**src/rtl/sweep_pattern_gen_pkg.sv**
```systemverilog
// Shared types, mode encodings and maximal-length LFSR tap masks for the sweep generator.
package sweep_pkg;

  typedef enum logic [1:0] {
    IDLE = 2'd0,
    RUN  = 2'd1,
    DONE = 2'd2
  } sweep_state_e;

  localparam logic MODE_ORD  = 1'b0;
  localparam logic MODE_LFSR = 1'b1;

  // Right-shift Galois masks (bit k set = tap k+1); each gives period 2^w-1.
  function automatic logic [31:0] lfsr_taps(input int unsigned tot_w);
    logic [31:0] t;
    case (tot_w)
      2:       t = 32'h0000_0003;
      3:       t = 32'h0000_0006;
      4:       t = 32'h0000_000C;
      5:       t = 32'h0000_0014;
      6:       t = 32'h0000_0030;
      7:       t = 32'h0000_0060;
      8:       t = 32'h0000_00B8;
      9:       t = 32'h0000_0110;
      10:      t = 32'h0000_0240;
      11:      t = 32'h0000_0500;
      12:      t = 32'h0000_0829;
      13:      t = 32'h0000_100D;
      14:      t = 32'h0000_2015;
      15:      t = 32'h0000_6000;
      16:      t = 32'h0000_D008;
      17:      t = 32'h0001_2000;
      18:      t = 32'h0002_0400;
      19:      t = 32'h0004_0023;
      20:      t = 32'h0009_0000;
      21:      t = 32'h0014_0000;
      22:      t = 32'h0030_0000;
      23:      t = 32'h0042_0000;
      24:      t = 32'h00E1_0000;
      25:      t = 32'h0120_0000;
      26:      t = 32'h0200_0023;
      27:      t = 32'h0400_0013;
      28:      t = 32'h0900_0000;
      29:      t = 32'h1400_0000;
      30:      t = 32'h2000_0029;
      31:      t = 32'h4800_0000;
      32:      t = 32'h8020_0003;
      default: t = 32'h0000_0003;
    endcase
    return t;
  endfunction

endpackage

```
**src/rtl/sweep_pattern_gen_if.sv**
```systemverilog
// Valid/ready pattern bus between the sweep generator and its consumer.
interface sweep_pattern_gen_if #(
  parameter int unsigned NUM_IN = 3,
  parameter int unsigned WIDTH  = 4
);
  localparam int unsigned TOT_W = NUM_IN * WIDTH;

  logic             pat_valid;
  logic             pat_ready;
  logic [TOT_W-1:0] pat_data;
  logic [TOT_W:0]   pat_idx;

  modport master (output pat_valid, output pat_data, output pat_idx, input  pat_ready);
  modport slave  (input  pat_valid, input  pat_data, input  pat_idx, output pat_ready);
endinterface

```
**src/rtl/sweep_pattern_gen_lfsr.sv**
```systemverilog
// TOT_W-bit right-shift Galois LFSR; load takes priority over step.
module sweep_lfsr
  import sweep_pkg::*;
#(
  parameter int unsigned TOT_W = 12
) (
  input  logic             clk,
  input  logic             rst_n,
  input  logic             load,
  input  logic             step,
  input  logic [TOT_W-1:0] seed,
  output logic [TOT_W-1:0] q
);
  localparam logic [TOT_W-1:0] TAPS = TOT_W'(lfsr_taps(TOT_W));

  always_ff @(posedge clk or negedge rst_n) begin
    if (!rst_n) begin
      q <= '0;
    end else if (load) begin
      q <= seed;
    end else if (step) begin
      q <= (q >> 1) ^ (q[0] ? TAPS : '0);
    end
  end
endmodule

```
**src/rtl/sweep_pattern_gen.sv**
```systemverilog
// Exhaustive operand sweep source: ordered odometer (last channel fastest) or LFSR order.
// Channel c sits at pat_data[c*WIDTH +: WIDTH]; in ordered mode the odometer word is channel-reversed onto the bus.
module sweep_pattern_gen
  import sweep_pkg::*;
#(
  parameter int unsigned NUM_IN = 3,
  parameter int unsigned WIDTH  = 4,
  parameter logic [31:0] SEED   = 32'd1
) (
  input  logic                       clk,
  input  logic                       rst_n,
  input  logic                       start,
  input  logic                       abort,
  input  logic                       mode,
  sweep_pattern_gen_if.master        pat,
  output logic                       busy,
  output logic                       done
);
  localparam int unsigned TOT_W = NUM_IN * WIDTH;
  localparam int unsigned IDX_W = TOT_W + 1;
  localparam logic [TOT_W-1:0] SEED_T   = TOT_W'(SEED);
  localparam logic [TOT_W-1:0] SEED_M   = (SEED_T == '0) ? TOT_W'(1) : SEED_T;
  localparam logic [IDX_W-1:0] LAST_IDX = {1'b0, {TOT_W{1'b1}}};

  sweep_state_e     state_q, state_d;
  logic [TOT_W-1:0] data_q, data_d;
  logic [IDX_W-1:0] idx_q, idx_d;
  logic             mode_q, mode_d;
  logic             valid_q, busy_q, done_q;
  logic             lfsr_load_c, lfsr_step_c;
  logic [TOT_W-1:0] lfsr_q;
  logic [TOT_W-1:0] ord_next_c;
  logic             accept_c;

  // Bus channel c <-> odometer digit NUM_IN-1-c; an involution.
  function automatic logic [TOT_W-1:0] chan_swap(input logic [TOT_W-1:0] v);
    logic [TOT_W-1:0] r;
    r = '0;
    for (int unsigned c = 0; c < NUM_IN; c++) begin
      r[c*WIDTH +: WIDTH] = v[(NUM_IN-1-c)*WIDTH +: WIDTH];
    end
    return r;
  endfunction

  sweep_lfsr #(.TOT_W(TOT_W)) u_lfsr (
    .clk   (clk),
    .rst_n (rst_n),
    .load  (lfsr_load_c),
    .step  (lfsr_step_c),
    .seed  (SEED_M),
    .q     (lfsr_q)
  );

  assign accept_c   = valid_q & pat.pat_ready;
  assign ord_next_c = chan_swap(chan_swap(data_q) + TOT_W'(1));

  // Next-state and datapath update
  always_comb begin
    state_d     = state_q;
    data_d      = data_q;
    idx_d       = idx_q;
    mode_d      = mode_q;
    lfsr_load_c = 1'b0;
    lfsr_step_c = 1'b0;
    case (state_q)
      IDLE, DONE: begin
        if (abort) begin
          state_d = IDLE;
        end else if (start) begin
          state_d     = RUN;
          data_d      = '0;
          idx_d       = '0;
          mode_d      = mode;
          lfsr_load_c = 1'b1;
        end
      end
      RUN: begin
        if (abort) begin
          state_d = IDLE;
        end else if (accept_c) begin
          idx_d = idx_q + IDX_W'(1);
          if (mode_q == MODE_LFSR) begin
            data_d      = lfsr_q;
            lfsr_step_c = 1'b1;
          end else begin
            data_d = ord_next_c;
          end
          if (idx_q == LAST_IDX) state_d = DONE;
        end
      end
      default: state_d = IDLE;
    endcase
  end

  always_ff @(posedge clk or negedge rst_n) begin
    if (!rst_n) begin
      state_q <= IDLE;
      data_q  <= '0;
      idx_q   <= '0;
      mode_q  <= MODE_ORD;
      valid_q <= 1'b0;
      busy_q  <= 1'b0;
      done_q  <= 1'b0;
    end else begin
      state_q <= state_d;
      data_q  <= data_d;
      idx_q   <= idx_d;
      mode_q  <= mode_d;
      valid_q <= (state_d == RUN);
      busy_q  <= (state_d == RUN);
      done_q  <= (state_d == DONE);
    end
  end

  assign pat.pat_valid = valid_q;
  assign pat.pat_data  = data_q;
  assign pat.pat_idx   = idx_q;
  assign busy          = busy_q;
  assign done          = done_q;
endmodule
```
**src/flat_wrapper.sv**
```systemverilog
// flat-port wrapper written by rule: the top's interface ports become plain ports
module sweep_pattern_gen_flat import sweep_pkg::*;
#(
  parameter int unsigned NUM_IN = 3,
  parameter int unsigned WIDTH  = 4,
  parameter logic [31:0] SEED   = 32'd1
)
  (clk, rst_n, start, abort, mode, busy, done, pat_pat_valid, pat_pat_data, pat_pat_idx, pat_pat_ready);
  sweep_pattern_gen_if #(.NUM_IN(NUM_IN), .WIDTH(WIDTH)) pat_i ();
  input  logic clk;
  input  logic rst_n;
  input  logic start;
  input  logic abort;
  input  logic mode;
  output logic busy;
  output logic done;
  output wire logic [$bits(pat_i.pat_valid)-1:0] pat_pat_valid;
  output wire logic [$bits(pat_i.pat_data)-1:0] pat_pat_data;
  output wire logic [$bits(pat_i.pat_idx)-1:0] pat_pat_idx;
  input wire logic [$bits(pat_i.pat_ready)-1:0] pat_pat_ready;
  assign pat_pat_valid = pat_i.pat_valid;
  assign pat_pat_data = pat_i.pat_data;
  assign pat_pat_idx = pat_i.pat_idx;
  assign pat_i.pat_ready = pat_pat_ready;
  sweep_pattern_gen #(.NUM_IN(NUM_IN), .WIDTH(WIDTH), .SEED(SEED)) u_core (.clk(clk), .rst_n(rst_n), .start(start), .abort(abort), .mode(mode), .pat(pat_i), .busy(busy), .done(done));
endmodule
```
**config.mk**
```make
export PLATFORM = ihp-sg13g2
export DESIGN_NAME = sweep_pattern_gen_flat
export DESIGN_NICKNAME = d
export VERILOG_FILES = /design/src/rtl/sweep_pattern_gen_pkg.sv /design/src/rtl/sweep_pattern_gen_if.sv /design/src/rtl/sweep_pattern_gen_lfsr.sv /design/src/rtl/sweep_pattern_gen.sv /design/src/flat_wrapper.sv
export SDC_FILE = /design/constraint.sdc
export NUM_CORES = 1
export LEC_CHECK = 0
export ABC_AREA = 1
export BUFFER_PORTS_ARGS = -buffer_cell sg13g2_buf_4
export CAP_MARGIN = 20
export CORE_ASPECT_RATIO = 0.6
export CORE_MARGIN = 20
export CORE_UTILIZATION = 55
export CTS_BUF_LIST = sg13g2_buf_2 sg13g2_buf_4 sg13g2_buf_8
export CTS_CLUSTER_DIAMETER = 50
export DETAILED_ROUTE_END_ITERATION = 7
export GPL_TIMING_DRIVEN = 0
export PLACE_DENSITY = 0.79
export SKIP_CTS_REPAIR_TIMING = 1
export SLEW_MARGIN = 20
export SYNTH_ARGS = -nofsm -noshare
export SYNTH_HDL_FRONTEND = slang
export SYNTH_HIERARCHICAL = 1
export SYNTH_SLANG_ARGS = --single-unit
```
**constraint.sdc**
```tcl
create_clock -name clk -period 2.2 [get_ports clk]
set_input_delay 0.22 -clock clk [delete_from_list [all_inputs] [get_ports clk]]
set_output_delay 0.22 -clock clk [all_outputs]
set_load 0.01 [all_outputs]
```
**Word-level counts from Yosys, hierarchy flattened**

Cells that the tools add are included.

- Bits in registers: 42
- Output and inout port bits: 28

- Add/sub/neg operators: 2
- Eq/ne operators: 9
- Reductions and logical operators: 6
- Bitwise logic cells: 3
- Multiplexer cells: 27

Operators with widths:

| kind | count |
|---|---|
| 12-bit 2-to-1 mux | 8 |
| 13-bit 2-to-1 mux | 4 |
| 13-bit case mux with 2 select lines | 1 |
| 12-bit case mux with 2 select lines | 1 |
| 13-bit by 1-bit adder with 13-bit output (second input constant) | 1 |
| 13-bit by 12-bit equality test with 1-bit output (second input constant) | 1 |
| 12-bit by 1-bit adder with 12-bit output (second input constant) | 1 |
| 11-bit by 12-bit bitwise XOR with 12-bit output | 1 |
| 2-bit 2-to-1 mux | 5 |
| 1-bit 2-to-1 mux | 7 |
| 2-bit inequality test (second input constant) | 3 |
| 5-bit AND reduction | 1 |
| 2-bit by 1-bit equality test with 1-bit output (second input constant) | 2 |
| 2-bit equality test (second input constant) | 2 |
| 2-bit case mux with 2 select lines | 1 |
| 2-bit nonzero test | 2 |
| 3-bit AND reduction | 1 |
| 2-bit logical NOT | 1 |
| 2-bit by 1-bit inequality test with 1-bit output (second input constant) | 1 |
| 2-bit OR reduction | 1 |
| 1-bit AND | 1 |
| 1-bit inverter | 1 |

**Logic depth before layout (Yosys ltp)**

- Word-level depth: 6
- Gate-level depth with buffers: 9
- Gate-level depth less buffers: 9

**Modules after synthesis**

The synthesis kept the hierarchy.

Modules (own cells, without submodules):

| module | area an instance (sq um) | cells an instance | times used |
|---|---|---|---|
| sweep_pattern_gen | 2,839.5 | 206 | 1 |
| sweep_lfsr | 1,130.4 | 72 | 1 |

**Least setup slack after synthesis**

Ideal clock, no wire load.

- Path kind: reg-to-reg
- Start: reg u_core.state_q[0]
- End: reg u_core.u_lfsr.q[0]
- Setup time: 0.118 ns
- Data required time: 2.082 ns
- Period minus slack after synthesis: 1.230 ns
- Cell stages (with the launch flop): 9
- Arrival: 1.112 ns
- Path slack: 0.970 ns
- Cell sequence: dfrbpq_1 inv_1 nor2_2 inv_1 nor4_1 buf_8 nor2b_2 nand2_1 nand2_1

- Elaborated cells on any way between the ends: 8
- Those cells by class: eq/ne (2); mux (3); reduce/logical (3)

RTL lines:

| what | line | source |
|---|---|---|
| start, declared | sweep_pattern_gen.sv:25 | `sweep_state_e state_q, state_d;` |
| start signal, assigned | sweep_pattern_gen.sv:105 | `state_q <= state_d;` |
| 2-bit by 1-bit equality test with 1-bit output | sweep_pattern_gen.sv:65 | `case (state_q)` |
| 1-bit 2-to-1 mux | sweep_pattern_gen.sv:65 |  |
| net u_core.lfsr_step_c | sweep_pattern_gen.sv:30 | `logic lfsr_load_c, lfsr_step_c;` |
| 2-bit nonzero test (no line) | n/a |  |
| end signal, assigned | sweep_pattern_gen_lfsr.sv:22 | `q <= (q >> 1) ^ (q[0] ? TAPS : '0);` |
| end, declared | sweep_pattern_gen_lfsr.sv:12 | `output logic [TOT_W-1:0] q` |

The timed path passes the listed nets, and every way through them passes these cells.
A chain may end at the register's enable or synchronous reset.

**Worst setup path in the final report**

Same ends and word-level chain as after synthesis.

==> summary.txt <==
Clocking
  – CTS tree: built
  – Later-pin clock latency in the skew report: ~230 ps
  – CTS max path bufs: 2
  – Root buffer selected by CTS: buf_4
  – CTS Buf Count: 9
  – Worst-path clk slew: roughly 40 ps
  – # clock sinks: 40
  – H-tree depth: 3

Critical path
  – Worst Path Max Fanout: 8
  – Startpoint Class: register
  – CP Cell Sequence: inv_1 -> nor2_2 -> buf_1 -> inv_1 -> nor4_1 -> buf_8 -> buf_1 -> nor2b_2 -> nand2_1 -> nand2_1
  – Data required time of the critical path: approximately 2300 ps
  – Critical path endpoint category: register
  – Crit path max-delay cell type: nor4_1
  – Crit Path Category: reg -> reg
  – Top delay family on crit path: buffers and inverters
  – WP buf/inv: 5
  – CP arrival: 1880 ps
  – Worst path max stage delay: 280 ps

Route
  – Vias per inst: roughly 5.8
  – Metal3 routed WL: about 4200 um
  – Post-DRT Antenna Nets: 0
  – Total Wirelength: between 7000 and 8000 um
  – Initial drt markers: 96
  – DR top layer: Metal4
  – DRT Metal2 WL: about 3500 um
  – DR WL/cell: 22.9 um
  – Metal4 routed WL: 218 um
  – Drt pass-1 iters: 4
  – Via count: about 2000
  – Remaining DRCs: 0

Global route
  – Tot GR Track Use: 7.26%
  – Initial antenna violation count: 0
  – Grt total ovfl: 0
  – First-pass GRT wire length: around 13000 um
  – Vias in the first global route: between 2000 and 2500
  – Largest net degree at the start of global routing: 9

Synth
  – Post-synthesis sequential area ratio: around half
  – Cell area after synthesis: 3970 sq um
  – Area leader, netlist: dfrbpq_1
  – Ys flop type: dfrbpq_1
  – Top cell type's share of synthesized area: between 40 and 50%
  – Synthesis warning total: 5
  – Synth top area cells: dfrbpq_1 (49%), nand2_1 (9.0%), nand3_1 (7.5%)
  – Yosys reg bits: 40
  – Gate count after technology mapping: around 280
  – Unique masters post-synth: 27
  – Syn avg cell area: ~14 sq um

Layout
  – Area Growth Syn to Fin: 20.3%
  – Share of layout cells above drive strength 1: approximately 17%
  – Ant. Diodes: 0
  – Post-layout nets: around 360
  – Post-route cell area: around 4800 sq um

Timing
  – Tmin final: around 1800 ps
  – Worst slew pin tran: about 330 ps
  – Setup TNS: 0 ps
  – Final setup fails: 0
  – Fin crit share: 80.3%
  – Max Fclk: roughly 570 MHz
  – Clock Skew: between 5 and 6 ps
  – Final Max Slew Viols: 0
  – Final Hold Fails: 0
  – Slew HR: 86.8%
  – RSZ-0062 raised after global routing: false
  – Max-fanout violation count: 0

Status
  – Status: complete, no violations

Placed design
  – Post-detail-place hpwl: roughly 6300 um
  – Area after DPL: approximately 4600 sq um
  – PortBufs: 33
  – Placer Congestion: 0.508

Worst hold path
  – Hold WC Path Type: in -> reg

Power and ir drop
  – Power per cell area: 452 nW/um^2
  – Leak Pwr: ~0.14 uW
  – Peak supply drop: 0.00816 V

Floorplan
  – Core ar.: 6620 sq um
  – Die area: between 15000 and 20000 sq um
  – IO Count: 34
  – Tap Count: 0
  – Row count: 16
  – Die Width: around 150 um
  – Initial core utilization: 60.0%
  – Die height: between 100 and 150 um

Run
  – Max Cap Violations: 0
-- final timing paths --
path                       cells past startpoint  slack (ps)                                  to                           start
max                                           10         430      u_core/u_lfsr/q[0]$_DFFE_PN0P_     u_core/state_q[0]$_DFF_PN0_
min reg2reg                                    2         320      u_core/u_lfsr/q[2]$_DFFE_PN0P_  u_core/u_lfsr/q[2]$_DFFE_PN0P_
min                                            3         180           u_core/mode_q$_DFFE_PN0P_                            mode
min in group asynchronous                      2         350      u_core/u_lfsr/q[6]$_DFFE_PN0P_                           rst_n
max reg2reg                                   10         430      u_core/u_lfsr/q[0]$_DFFE_PN0P_     u_core/state_q[0]$_DFF_PN0_
max in group asynchronous                      3        1460  u_core/pat.pat_data[8]$_DFFE_PN0P_                           rst_n
-- Yosys cell counts, types with 2 or more instances --
| library cell | n |
|---|---|
| nand2_1 | 49 |
| dfrbpq_1 | 40 |
| inv_1 | 38 |
| nand3_1 | 33 |
| o21ai_1 | 25 |
| nor2_1 | 22 |
| a21oi_1 | 18 |
| nand2b_1 | 11 |
| nand4_1 | 7 |
| buf_1 | 5 |
| nor2_2 | 4 |
| nor3_2 | 4 |
| a21o_1 | 3 |
| xor2_1 | 3 |
| buf_8 | 2 |
| nand2_2 | 2 |
| nor4_1 | 2 |
-- through the flow --
| stage | instances | hold WS (ps) | setup WS (ps) | power, uW | util (%) |
|---|---|---|---|---|---|
| floorplan | 288 | 292 | 970 | 1610 | - |
| global placement | 321 | 306 | 788 | 1830 | 68.3 |
| detailed placement | 338 | 306 | 437 | 1860 | 70.2 |
| CTS | 347 | 170 | 426 | 2170 | 72.1 |
| global route | 347 | 176 | 308 | 2270 | 72.1 |
| finish | 347 | 178 | 434 | 2160 | 72.1 |
-- where the power goes --
group          internal (uW)  total (uW)  switching, uW
combinational            246         512            266
clock                    150         307            157
sequential              1220        1340            113
total                   1620        2160            536
-- layer usage --
metal,vias to the layer above,GRT usage [%]
Metal1,1062,-
Metal2,904,15.6
Metal3,48,13.6
Metal4,0,0
Metal5,-,0
-- cell usage in the layout (no fill, tap or decap), drive strengths merged, types with 2 or more instances in the layout --
master	count
a21o	3
a21oi	19
buf	68
dfrbpq	40
inv	39
nand2	51
nand2b	11
nand3	33
nand4	7
nor2	26
nor3	5
nor4	2
o21ai	25
tielo	11
xor2	3
-- cell type report --
type	count	area (sq um)
Timing Repair Buffer	50	602
Sequential cell	40	1960
Inverter	39	214
Fill cell	328	1840
Multi-Input combinational cell	188	1670
Buffer	9	107
Clock buffer	9	131
Tie cell	12	87.1
-- registers in the layout, indices dropped and copies added, names as in the netlist --
signal	count
u_core/done	1
u_core/pat.pat_data	12
u_core/state_q	1
u_core/pat.pat_idx	13
u_core/mode_q	1
u_core/u_lfsr/q	12
-- kinds of logic after synthesis --
logic type / Yosys count / share of synthesized area [%]
AOI/OAI and AO/OA: 47 / 11.2
xor gates and xnor gates: 4 / 1.46
buffers and inverters: 48 / 8.09
DFF: 40 / 49.4
other: 2 / 0.366
and+or+nand+nor: 137 / 29.6
-- tightest hold or removal path: stages --
cell	delay (ps)
buf_4	60
nand2_1	40
o21ai_1	50
Note: power is estimated with default switching activity, not from simulation.
